$ cat config.mk
export PLATFORM = ihp-sg13g2
export DESIGN_NAME = axi_dual_channel_bridge
export DESIGN_NICKNAME = d
export VERILOG_FILES = /design/src/rtl/axi_dual_channel_bridge.sv
export SDC_FILE = /design/constraint.sdc
export NUM_CORES = 1
export LEC_CHECK = 0
export BUFFER_PORTS_ARGS = -buffer_cell sg13g2_buf_2
export CAP_MARGIN = 20
export CORE_MARGIN = 22
export CORE_UTILIZATION = 45
export CTS_BUF_LIST = sg13g2_buf_16
export CTS_CLUSTER_SIZE = 7
export DETAILED_ROUTE_END_ITERATION = 7
export PLACE_DENSITY = 0.69
export SETUP_SLACK_MARGIN = 0.15
export SLEW_MARGIN = 20
export SYNTH_ARGS = -nofsm -noshare
export SYNTH_HDL_FRONTEND = slang
export SYNTH_SLANG_ARGS = --single-unit
$ cat constraint.sdc
create_clock -name clk -period 1.5 [get_ports clk]
set_clock_uncertainty 0.05 [all_clocks]
set_input_delay 0.15 -clock clk [delete_from_list [all_inputs] [get_ports clk]]
set_output_delay 0.15 -clock clk [all_outputs]
set_load 0.02 [all_outputs]
$ cat src/rtl/axi_dual_channel_bridge.sv
// Cache-to-AXI3 master bridge: independent read and write engines, single-beat or full-line INCR bursts.
// Latency: request accept -> ar/awvalid 1 cycle; last R beat -> rd_done 1 cycle; B handshake -> wr_done 1 cycle.
// Backpressure: one request per engine in flight; rd_req_ready also drops while a writeback to the same line is pending.
module axi_dual_channel_bridge #(
    parameter int DATA_W = 32,
    parameter int BEATS  = 8,
    parameter int ID_W   = 4,
    parameter int RD_ID  = 0,
    parameter int WR_ID  = 1
) (
    input  logic                    clk,
    input  logic                    rstn,
    input  logic                    rd_req_valid,
    output logic                    rd_req_ready,
    input  logic [31:0]             rd_req_addr,
    input  logic                    rd_req_burst,
    input  logic [2:0]              rd_req_size,
    output logic                    rd_done,
    output logic                    rd_err,
    output logic [DATA_W-1:0]       rd_word,
    output logic [BEATS*DATA_W-1:0] rd_block,
    input  logic                    wr_req_valid,
    output logic                    wr_req_ready,
    input  logic [31:0]             wr_req_addr,
    input  logic                    wr_req_burst,
    input  logic [DATA_W/8-1:0]     wr_req_strb,
    input  logic [DATA_W-1:0]       wr_req_word,
    input  logic [BEATS*DATA_W-1:0] wr_req_block,
    output logic                    wr_done,
    output logic                    wr_err,
    output logic [ID_W-1:0]         arid,
    output logic [31:0]             araddr,
    output logic [7:0]              arlen,
    output logic [2:0]              arsize,
    output logic [1:0]              arburst,
    output logic [1:0]              arlock,
    output logic [3:0]              arcache,
    output logic [2:0]              arprot,
    output logic                    arvalid,
    input  logic                    arready,
    input  logic [ID_W-1:0]         rid,
    input  logic [DATA_W-1:0]       rdata,
    input  logic [1:0]              rresp,
    input  logic                    rlast,
    input  logic                    rvalid,
    output logic                    rready,
    output logic [ID_W-1:0]         awid,
    output logic [31:0]             awaddr,
    output logic [7:0]              awlen,
    output logic [2:0]              awsize,
    output logic [1:0]              awburst,
    output logic [1:0]              awlock,
    output logic [3:0]              awcache,
    output logic [2:0]              awprot,
    output logic                    awvalid,
    input  logic                    awready,
    output logic [ID_W-1:0]         wid,
    output logic [DATA_W-1:0]       wdata,
    output logic [DATA_W/8-1:0]     wstrb,
    output logic                    wlast,
    output logic                    wvalid,
    input  logic                    wready,
    input  logic [ID_W-1:0]         bid,
    input  logic [1:0]              bresp,
    input  logic                    bvalid,
    output logic                    bready
);

    localparam int          STRB_W     = DATA_W / 8;
    localparam int          BLK_W      = BEATS * DATA_W;
    localparam int          LINE_BYTES = BEATS * STRB_W;
    localparam logic [31:0] LINE_MASK  = ~(32'(LINE_BYTES) - 32'd1);
    localparam logic [31:0] WORD_MASK  = ~(32'(STRB_W) - 32'd1);
    localparam logic [2:0]  FULL_SIZE  = 3'($clog2(STRB_W));
    localparam logic [7:0]  BURST_LEN  = 8'(BEATS - 1);

    typedef enum logic [1:0] {R_IDLE, R_AR, R_DATA, R_DONE} r_state_t;
    typedef enum logic [2:0] {W_IDLE, W_AW, W_DATA, W_RESP, W_DONE} w_state_t;

    r_state_t          r_state;
    w_state_t          w_state;
    logic [7:0]        r_cnt;
    logic              r_err;
    logic              r_burst;
    logic [7:0]        w_cnt;
    logic [31:0]       w_line;
    logic [BLK_W-1:0]  w_shift;
    logic              hazard;
    logic              unused_inputs;

    // Fixed AXI attributes: INCR, normal access, bufferable/modifiable, unprivileged.
    assign arid    = ID_W'(RD_ID);
    assign awid    = ID_W'(WR_ID);
    assign wid     = ID_W'(WR_ID);
    assign arburst = 2'b01;
    assign awburst = 2'b01;
    assign arlock  = 2'b00;
    assign awlock  = 2'b00;
    assign arcache = 4'b0011;
    assign awcache = 4'b0011;
    assign arprot  = 3'b000;
    assign awprot  = 3'b000;
    assign unused_inputs = ^{rid, bid, rresp[0], bresp[0]};

    // Read-after-write guard: never fetch a line whose writeback has not completed.
    assign hazard       = (w_state != W_IDLE) && ((rd_req_addr & LINE_MASK) == w_line);
    assign rd_req_ready = (r_state == R_IDLE) && !hazard;
    assign wr_req_ready = (w_state == W_IDLE);

    // Read engine: issue AR, collect beats into rd_block/rd_word, pulse rd_done.
    always_ff @(posedge clk) begin
        if (!rstn) begin
            r_state  <= R_IDLE;
            arvalid  <= 1'b0;
            araddr   <= '0;
            arlen    <= '0;
            arsize   <= '0;
            rready   <= 1'b0;
            rd_done  <= 1'b0;
            rd_err   <= 1'b0;
            rd_word  <= '0;
            rd_block <= '0;
            r_cnt    <= '0;
            r_err    <= 1'b0;
            r_burst  <= 1'b0;
        end else begin
            case (r_state)
                R_IDLE: begin
                    if (rd_req_valid && rd_req_ready) begin
                        r_burst  <= rd_req_burst;
                        rd_block <= '0;
                        r_err    <= 1'b0;
                        r_cnt    <= '0;
                        arvalid  <= 1'b1;
                        araddr   <= rd_req_burst ? (rd_req_addr & LINE_MASK) : rd_req_addr;
                        arlen    <= rd_req_burst ? BURST_LEN : 8'd0;
                        arsize   <= rd_req_burst ? FULL_SIZE : rd_req_size;
                        r_state  <= R_AR;
                    end
                end
                R_AR: begin
                    if (arready) begin
                        arvalid <= 1'b0;
                        rready  <= 1'b1;
                        r_state <= R_DATA;
                    end
                end
                R_DATA: begin
                    if (rvalid) begin
                        if (r_burst) begin
                            for (int i = 0; i < BEATS; i++) begin
                                if (r_cnt == 8'(i)) begin
                                    rd_block[i*DATA_W +: DATA_W] <= rdata;
                                end
                            end
                        end else begin
                            rd_word <= rdata;
                        end
                        r_cnt <= r_cnt + 8'd1;
                        r_err <= r_err | rresp[1];
                        // An early rlast ends the burst; untouched slots stay zero.
                        if (rlast || (r_cnt == arlen)) begin
                            rready  <= 1'b0;
                            rd_done <= 1'b1;
                            rd_err  <= r_err | rresp[1];
                            r_state <= R_DONE;
                        end
                    end
                end
                R_DONE: begin
                    rd_done <= 1'b0;
                    rd_err  <= 1'b0;
                    r_state <= R_IDLE;
                end
                default: r_state <= R_IDLE;
            endcase
        end
    end

    // Write engine: issue AW, stream beats from a shift register, wait for B, pulse wr_done.
    always_ff @(posedge clk) begin
        if (!rstn) begin
            w_state <= W_IDLE;
            awvalid <= 1'b0;
            awaddr  <= '0;
            awlen   <= '0;
            awsize  <= '0;
            wvalid  <= 1'b0;
            wdata   <= '0;
            wstrb   <= '0;
            wlast   <= 1'b0;
            bready  <= 1'b0;
            wr_done <= 1'b0;
            wr_err  <= 1'b0;
            w_cnt   <= '0;
            w_line  <= '0;
            w_shift <= '0;
        end else begin
            case (w_state)
                W_IDLE: begin
                    if (wr_req_valid) begin
                        w_line  <= wr_req_addr & LINE_MASK;
                        w_shift <= wr_req_burst ? wr_req_block : BLK_W'(wr_req_word);
                        wstrb   <= wr_req_burst ? {STRB_W{1'b1}} : wr_req_strb;
                        awaddr  <= wr_req_burst ? (wr_req_addr & LINE_MASK) : (wr_req_addr & WORD_MASK);
                        awlen   <= wr_req_burst ? BURST_LEN : 8'd0;
                        awsize  <= FULL_SIZE;
                        awvalid <= 1'b1;
                        w_state <= W_AW;
                    end
                end
                W_AW: begin
                    if (awready) begin
                        awvalid <= 1'b0;
                        wvalid  <= 1'b1;
                        wdata   <= w_shift[DATA_W-1:0];
                        wlast   <= (awlen == 8'd0);
                        w_cnt   <= '0;
                        w_state <= W_DATA;
                    end
                end
                W_DATA: begin
                    if (wready) begin
                        if (w_cnt == awlen) begin
                            wvalid  <= 1'b0;
                            wlast   <= 1'b0;
                            bready  <= 1'b1;
                            w_state <= W_RESP;
                        end else begin
                            w_cnt   <= w_cnt + 8'd1;
                            wdata   <= w_shift[2*DATA_W-1:DATA_W];
                            w_shift <= w_shift >> DATA_W;
                            wlast   <= ((w_cnt + 8'd1) == awlen);
                        end
                    end
                end
                W_RESP: begin
                    if (bvalid) begin
                        bready  <= 1'b0;
                        wr_err  <= bresp[1];
                        wr_done <= 1'b1;
                        w_state <= W_DONE;
                    end
                end
                W_DONE: begin
                    wr_done <= 1'b0;
                    wr_err  <= 1'b0;
                    w_state <= W_IDLE;
                end
                default: w_state <= W_IDLE;
            endcase
        end
    end

endmodule

# After elaboration in Yosys (flattened, before gate mapping)
# Index checks and enable logic that the tools add are counted.
classes:
  reduce_logical: 43
  n_mux: 80
  eq_ne: 37
  addsub: 2
  n_bitwise: 2
ops:
  columns: ["op", "n"]
  rows:
  - ["256-bit 2-to-1 mux", 7]
  - ["256-bit one-hot mux with 2 select lines", 2]
  - ["32-bit 2-to-1 mux", 11]
  - ["32-bit one-hot mux with 2 select lines", 1]
  - ["5-bit AND reduction", 9]
  - ["8-bit 2-to-1 mux", 5]
  - ["2-bit inequality test, second input constant", 18]
  - ["8-bit by 3-bit equality test with 1-bit output, second input constant", 4]
  - ["8-bit one-hot mux with 2 select lines", 2]
  - ["27-bit equality test", 1]
  - ["8-bit equality test", 3]
  - ["1-bit 2-to-1 mux", 24]
  - ["3-bit 2-to-1 mux", 8]
  - ["4-bit AND reduction", 6]
  - ["1-bit one-hot mux with 2 select lines", 11]
  - ["3-bit AND reduction", 6]
  - ["2-bit nonzero test", 9]
  - ["8-bit by 1-bit adder with 8-bit output, second input constant", 2]
  - ["8-bit by 2-bit equality test with 1-bit output, second input constant", 2]
  - ["8-bit logical NOT", 2]
  - ["3-bit one-hot mux with 4 select lines", 1]
  - ["5-bit 2-to-1 mux", 2]
  - ["8-bit by 1-bit equality test with 1-bit output, second input constant", 1]
  - ["2-bit 2-to-1 mux", 4]
  - ["17 further kinds", 23]
word_totals:
  output_inout_bits: 456
  elab_cells: 199
  input_bits: 415
  regBits: 724

# Depth between registers and ports, before layout
# Gate-level depths: netlist of the first run.
depth:
  word_depth: 7
  ltp_mapped: 12
  ltp_nobuf: 6

# Worst setup path before layout of the first run
# OpenSTA, ideal clock, no wires.
synth_path:
  kind: "register to register"
  from: "reg w_state[2]"
  to: "reg rd_block[201]"
  required_ns: 1.331
  t_arrival_ns: 1.336
  setup_slack_ns: -0.005
  setup_time_ns: 0.119
  period_less_slack_ns: 1.505
  path_buffers: 6
  stages_incl_launch_ff: 13
  cell_sequence: "dfrbpq_1 buf_16 or3_2 buf_8 nand4_1 nor4_2 and2_1 buf_8 buf_16 nor3_2 buf_8 buf_16 mux2_1"
synth_between:
  elab_chain_cells: 7
synth_lines:
  columns: ["item", "line_no", "rtl"]
  rows:
  - ["from (decl)", "81", "w_state_t w_state;"]
  - ["from (signal assigned)", "183", "w_state <= W_IDLE;"]
  - ["from (signal assigned)", "209", "w_state <= W_AW;"]
  - ["from (signal assigned)", "219", "w_state <= W_DATA;"]
  - ["3-bit nonzero test", "106", "assign hazard = (w_state != W_IDLE) && ((rd_req_addr & LINE_MASK) == w_line);"]
  - ["1-bit logical AND", "106", null]
  - ["1-bit logical NOT", "107", "assign rd_req_ready = (r_state == R_IDLE) && !hazard;"]
  - ["1-bit logical AND", "107", null]
  - ["1-bit logical AND", "129", "if (rd_req_valid && rd_req_ready) begin"]
  - ["2-bit by 1-bit inequality test with 1-bit output (no source line)", null, null]
  - ["5-bit AND reduction (no source line)", null, null]
  - ["to (signal, indexed assignment)", "153", "rd_block[i*DATA_W +: DATA_W] <= rdata;"]
  - ["to (decl)", "21", "output logic [BEATS*DATA_W-1:0] rd_block,"]
# Every way passes these cells.
# A chain may end at the register's enable or synchronous reset.

# Worst setup path after layout of the first run
layout_path:
  from: "reg w_line[15]"
  to: "reg rd_block[161]"
layout_between:
  elab_chain_cells: 7
layout_lines:
  columns: ["item", "line_no", "rtl"]
  rows:
  - ["from (decl)", "86", "logic [31:0] w_line;"]
  - ["from (signal assigned)", "202", "w_line <= wr_req_addr & LINE_MASK;"]
  - ["27-bit equality test", "106", null]
  - ["1-bit logical AND", "106", null]
  - ["1-bit logical NOT", "107", null]
  - ["1-bit logical AND", "107", null]
  - ["1-bit logical AND", "129", null]
  - ["2-bit by 1-bit inequality test with 1-bit output (no source line)", null, null]
  - ["5-bit AND reduction (no source line)", null, null]
# Every way passes these cells.

==> results of run 1 <==
-- registers in the layout, summed over array words and instances (netlist names), 4 cells and up --
name	flops
w_shift	256
araddr	32
r_cnt	8
w_cnt	8
wdata	32
rd_word	32
awaddr	4
rd_block	256
w_line	26
wstrb	4
-- worst paths after layout --
| kind | slack [ns] | startpoint | to | cells after the start |
|---|---|---|---|---|
| worst max-delay path | -0.26 | w_line[15] | rd_block[161] | 12 |
| worst min-delay path | 0.07 | wr_req_block[186] | w_shift[186] | 4 |
| worst max register to register | -0.26 | w_line[15] | rd_block[161] | 12 |
| worst min register to register | 0.24 | w_shift[31] | w_shift[31] | 2 |
-- Yosys cell counts, drive strengths merged --
cell type | n | area, um^2
a221oi | 3 | 43.5
nor2 | 250 | 1830
buf | 428 | 5120
nand3 | 204 | 1850
xnor2 | 28 | 406
or2 | 4 | 36.3
nand3b | 13 | 165
or4 | 7 | 102
tiehi | 1 | 7.26
mux2 | 257 | 4660
o21ai | 134 | 1220
tielo | 1 | 7.26
a22oi | 5 | 54.2
and3 | 228 | 2900
or3 | 1 | 14.5
nand2b | 7 | 63.5
nand2 | 493 | 3590
a21o | 6 | 76.2
inv | 14 | 78.0
nand4 | 78 | 849
and2 | 307 | 2790
a21oi | 200 | 1830
nor2b | 42 | 388
nor3 | 251 | 2470
nor4 | 7 | 98.0
dfrbpq | 680 | 33300
-- timing repair --
action / in CTS / in global routing
hold buffers: 207 / 64
hold endpoints to repair: 213 / 43
resized for setup: 451 / 599
endpoints found under the setup margin: 672 / 672
setup buffers: 52 / 112
pin swaps: 87 / 213
-- layout make-up --
cell class / instances / area share
multi-input combinational: 2525 / 0.277
inverter: 14 / 0.000816
clock inverter: 15 / 0.000816
sequential: 680 / 0.333
timing repair buffer: 1963 / 0.276
tie: 728 / 0.0528
clock buffer: 130 / 0.0590
-- cells by family after synthesis --
group / after synthesis / share of synthesized area
AO/OA/AOI/OAI: 348 / 0.0504
XOR/XNOR: 28 / 0.00636
buffers and inverters: 442 / 0.0813
flip-flops: 680 / 0.521
multiplexers: 257 / 0.0729
other: 2 / 0.000227
AND/OR/NAND/NOR: 1892 / 0.268
-- metrics by stage --
stage | hold slack, ns | cells | TNS [ns] | power, W
2_1_floorplan | 0.200 | 4375 | 0 | 0.0306
3_3_place_gp | 0.231 | 5467 | -89.82 | 0.0325
3_5_place_dp | 0.234 | 5475 | -110.38 | 0.0327
4_1_cts | 0.0000346 | 5879 | -63.24 | 0.0529
5_1_grt | 0.00746 | 6055 | -114.04 | 0.0562
6_report | 0.0739 | 6055 | -77.94 | 0.0549
-- routing by layer --
layer,vias up,track usage
Metal2,16300,0.330
Metal5,-,0
Metal4,18,0.00715
Metal1,16900,-
Metal3,1428,0.201
-- worst min-delay path, cell delays in order --
cell and delay, ns:
buf_2 0.06, nand3_1 0.05, and3_1 0.13, nor3_2 0.03
-- power groups by stage --
stage               sequential [W]  combinational, W  clock [W]
finish                      0.0266           0.00971     0.0186
global placement            0.0267           0.00590          0
floorplan                   0.0267           0.00382          0
CTS                         0.0265           0.00775     0.0186
detailed placement          0.0267           0.00599          0
global route                0.0266            0.0102     0.0194
==> reports/metrics.csv, run 1 <==
stage,metric,value,unit
outcome,status,"complete, but fails checks",
outcome,failing checks,"max-fanout violations, negative setup slack",
finish,fin area,100000,um^2
finish,final net count,6442,
timing,crit path time final,1.76,ns
floorplan,Die H,421,um
timing,crit share post-route,1.18,
place,pre-CTS setup slack,-0.461,ns
floorplan,CORE AREA,141000,um^2
drt,Iteration-0 DRC Markers,2349,
place,Post-DP Area,79000,um^2
power,leakage power,3620,nW
clock_network,CTS tree,built,
finish,most frequent cells in the layout,"897 x buf_2, 688 x tiehi, 656 x dfrbpq_1",
setup_path,crit path DAT,1.96,ns
drt,Metal2 wire length,106,mm
finish,# fillers,5801,
floorplan,Initial Utilization,0.454,
clock_network,CTS H-tree depth,4,
setup_path,crit-path max cell delay,0.25,ns
timing,Final Hold Viols,0,
drt,WL/cell,33.0,um
drt,Via density,5.72,
floorplan,# rows,99,
global_route,largest net degree at the start of global routing,17,
global_route,antenna violations before repair,0,
finish,register area,33400,um^2
power,clock network fraction of total power,0.339,
setup_path,crit-path cells,xnor2_1 -> buf_1 -> nand4_1 -> nor4_2 -> and2_1 -> buf_8 -> buf_8 -> nor3_2 -> buf_8 -> buf_8 -> buf_16 -> mux2_1,
global_route,GRT Resource Usage Total,0.131,
timing,worst setup margin,-0.264,ns
timing,Max Freq,567,MHz
setup_path,most frequent CP cell,buf_8,
power,NetSw,0.0108,W
logic_synthesis,post-synthesis sequential area ratio,0.521,
logic_synthesis,yosys warns,1,
power,Logic pwr share,0.177,
logic_synthesis,"Cell Area, Synth",64000,um^2
timing,measured slew at the worst slew-check pin,0.295,ns
place,Placer Congestion,0.623,
clock_network,Clock transition at path regs,0.02,ns
power,switch share,0.196,
clock_network,CTS root buffer,buf_16,
place,number of port buffers,810,
timing,Max transition margin,0.882,
setup_path,Worst Path Max Fanout,8,
job,max_cap viols,0,
place,Final HPWL DP,144,mm
drt,Metal3 WL post-DR,81.8,mm
drt,highest metal used,Metal5,
finish,Multi-input gate area,27700,um^2
setup_path,Worst Setup End Kind,flop,
clock_network,clock latency on the worst-skew pair,0.37,ns
timing,pins over their fanout limit,1,
finish,Util after Layout,0.709,
finish,layout cell share with drive strength beyond 1,0.314,
finish,"most common cell after layout, fill and taps aside",buf_2,
power,peak supply drop,11.2,mV
power,Flop pwr share,0.484,
drt,First-pass DRT Iterations,5,
floorplan,Die X,421,um
timing,Final Max Tran Viols,0,
timing,RSZ-0062 raised after global routing,true,
logic_synthesis,Mapped Avg Cell Area,17.5,um^2
clock_network,CTS Sinks,680,
setup_path,WP buf/inv,6,
setup_path,slowest stage cell on the critical path,nand4_1,
global_route,first-pass GRT wire length,265,mm
setup_path,Crit path required time,1.70,ns
drt,ANT nets after route,0,
global_route,overflow left after global routing,0,
floorplan,die area,177000,um^2
finish,Antenna diodes,0,
drt,length of routed Metal4 wiring,12.3,mm
setup_path,Crit Path Category,reg2reg,
drt,via count,34600,
power,PD cells,549,nW/um^2
floorplan,Well Taps,0,
finish,P&R area growth vs syn,56.4,%
setup_path,"CP delay by family, top",simple AND/OR/NAND/NOR gates,
floorplan,I/O pin cnt,871,
min_path,HP Class,in2reg,
drt,DRC,0,
timing,# setup viols final,567,
setup_path,Critical Path Start Type,flop,
power,P_int,0.0441,W
logic_synthesis,Synth Instances,3649,
logic_synthesis,Yosys cell types,37,
clock_network,total CTS buffers,115,
global_route,vias in the first global route,33100,
logic_synthesis,post-synthesis register bit count,680,
clock_network,maximum root-to-sink buffer count,3,
drt,DRT Wirelength,200,mm
No activity file was read; power rests on OpenSTA's default activity.
==> run 2, diff against run 1 <==
BUFFER_PORTS_ARGS = default   (was -buffer_cell sg13g2_buf_2)
CORE_MARGIN = 30   (was 22)
DONT_BUFFER_PORTS = 1   (was default)
PLACE_DENSITY = 0.61   (was 0.69)
==> run 2 against run 1 <==
The flow finishes with violations (negative hold slack, max-fanout violations, negative setup slack). Maximum frequency is 0.53% higher. Register-to-register slack hardly changed. Utilization is 6.9 points lower. Critical path type unchanged. Largest power group unchanged.
==> reports/metrics.csv, run 2 (same netlist as run 1, synthesis figures left out) <==
stage,metric,value,unit
setup_path,Crit Path Category,reg2reg,
power,NetSw,0.0101,W
drt,Metal2 wire length,93.6,mm
floorplan,Initial Utilization,0.454,
place,number of port buffers,0,
finish,"most common cell after layout, fill and taps aside",tiehi,
drt,DRC,0,
drt,Metal3 WL post-DR,85.6,mm
floorplan,CORE AREA,141000,um^2
timing,Final Max Tran Viols,0,
global_route,first-pass GRT wire length,258,mm
timing,crit path time final,1.76,ns
finish,# fillers,6455,
global_route,GRT Resource Usage Total,0.121,
timing,worst setup margin,-0.255,ns
global_route,antenna violations before repair,1,
clock_network,CTS tree,built,
place,cell count after placement,4509,
drt,Iteration-0 DRC Markers,2029,
finish,final cell count without fillers,5144,
setup_path,worst reg2reg path depth,12,
power,peak supply drop,39.7,mV
finish,final net count,5535,
outcome,status,"complete, but fails checks",
min_path,WHS Path Cells,3,
global_route,largest net degree at the start of global routing,337,
drt,ANT nets after route,0,
outcome,failing checks,"negative hold slack, max-fanout violations, negative setup slack",
finish,layout cell share with drive strength beyond 1,0.154,
setup_path,R2R Path Start,w_line[26],
timing,setup tns final,-56.63,ns
timing,Max transition margin,0.845,
drt,WL/cell,36.6,um
power,switch share,0.189,
setup_path,Worst R2R Setup Slack,-0.26,ns
floorplan,Die X,437,um
finish,largest registers,"rd_block (256), w_shift (256)",
timing,Final Hold Viols,8,
clock_network,CTS H-tree depth,4,
clock_network,CTS root buffer,buf_16,
finish,P&R area growth vs syn,40.9,%
finish,Antenna diodes,0,
floorplan,I/O pin cnt,871,
timing,Max Freq,570,MHz
timing,crit share post-route,1.17,
drt,length of routed Metal4 wiring,8.77,mm
clock_network,maximum root-to-sink buffer count,3,
clock_network,CTS Sinks,680,
setup_path,crit path DAT,1.93,ns
power,P_int,0.0433,W
power,Logic pwr share,0.150,
power,leakage power,4040,nW
power,PD cells,593,nW/um^2
setup_path,crit path launch,w_line[26],
floorplan,# rows,99,
job,max_cap viols,0,
drt,First-pass DRT Iterations,4,
timing,Min Hold Slack,-0.00438,ns
drt,DRT Wirelength,188,mm
timing,measured slew at the worst slew-check pin,0.390,ns
setup_path,worst r2r dst,araddr[16],
global_route,vias in the first global route,30600,
power,clock network fraction of total power,0.348,
setup_path,Worst setup endpoint,araddr[16],
setup_path,Worst Path Max Fanout,6,
finish,fin area,90100,um^2
drt,via count,30700,
min_path,HP Class,in2reg,
drt,Via density,5.96,
setup_path,Worst Setup End Kind,flop,
place,Post-DP Area,70500,um^2
place,Placer Congestion,0.630,
setup_path,Critical Path Start Type,flop,
place,Final HPWL DP,137,mm
floorplan,Die H,437,um
timing,pins over their fanout limit,1,
floorplan,die area,191000,um^2
finish,most frequent cells in the layout,"688 x tiehi, 653 x dfrbpq_1, 456 x nand2_1",
global_route,overflow left after global routing,0,
timing,# setup viols final,511,
setup_path,Crit path required time,1.67,ns
clock_network,Clock transition at path regs,0.03,ns
min_path,Worst Hold Launch,wr_req_burst,
power,Flop pwr share,0.502,
timing,RSZ-0062 raised after global routing,true,
floorplan,Well Taps,0,
power,Total Power,0.0534,W
clock_network,total CTS buffers,115,
clock_network,clock latency on the worst-skew pair,0.36,ns
[run 2: cell types whose count changed in the layout (fill, tap and decap cells not counted), moves of 78 or more]
cell and change:
nand2_2 -78, buf_1 -116, nand2_1 +78, dlygate4sd3_1 +111
buf_2 -837
[run 2: repair_timing]
action / CTS / global route
setup buffers: 77 / 35
hold endpoints to repair: 545 / 4
resized for setup: 429 / 261
hold buffers: 378 / 4
pin swaps: 97 / 75
setup endpoints to repair: 661 / 673
[run 2: through the flow]
step / worst slack (ns) / utilization
final: -0.255 / 0.640
after global routing: -0.334 / 0.640
after CTS: -0.188 / 0.622
after detailed placement: -0.699 / 0.500
after global placement: -0.335 / 0.500
after floorplan: 0.0647 / -
[run 2: worst min path at each step]
stage                              end  slack, ns
final                     w_shift[113]     -0.004
after global routing        w_shift[2]      0.001
after CTS                  w_shift[86]      0.002
after detailed placement    rd_word[0]       0.21
after global placement     rd_word[25]       0.21
after floorplan             araddr[12]       0.20
[run 2: worst max-delay path: stages (launching register included)]
cell      delay [ns]
dfrbpq_2        0.19
xnor2_1         0.13
buf_1           0.11
nand4_1         0.18
nor4_2          0.20
buf_2           0.13
buf_1           0.06
buf_1           0.06
nand3_1         0.10
buf_4           0.12
buf_4           0.10
nand4_1         0.08
o21ai_1         0.10
[run 2: final cells by class]
class                      count  area (um^2)  share of cell area
clock inverter                11         59.9            0.000664
inverter                      14         78.0            0.000866
timing repair buffer        1056        18700               0.208
multi-input combinational   2525        26700               0.296
sequential                   680        33400               0.370
tie                          728         5280              0.0586
clock buffer                 130         5900              0.0654
[run 2: per-layer routing]
| metal | global-route usage | vias to the layer above | share of wire |
|---|---|---|---|
| Metal4 | 0.00674 | 24 | 0.047 |
| Metal3 | 0.201 | 1095 | 0.45 |
| Metal5 | 0 | - | 0.00070 |
| Metal2 | 0.283 | 14400 | 0.50 |
| Metal1 | - | 15100 | - |
[run 2: power by group through the flow]
stage / combinational [W] / sequential [W] / clock (W)
global placement: 0.00477 / 0.0270 / 0
CTS: 0.00711 / 0.0268 / 0.0187
floorplan: 0.00382 / 0.0267 / 0
detailed placement: 0.00482 / 0.0270 / 0
finish: 0.00801 / 0.0268 / 0.0186
global route: 0.00850 / 0.0269 / 0.0194
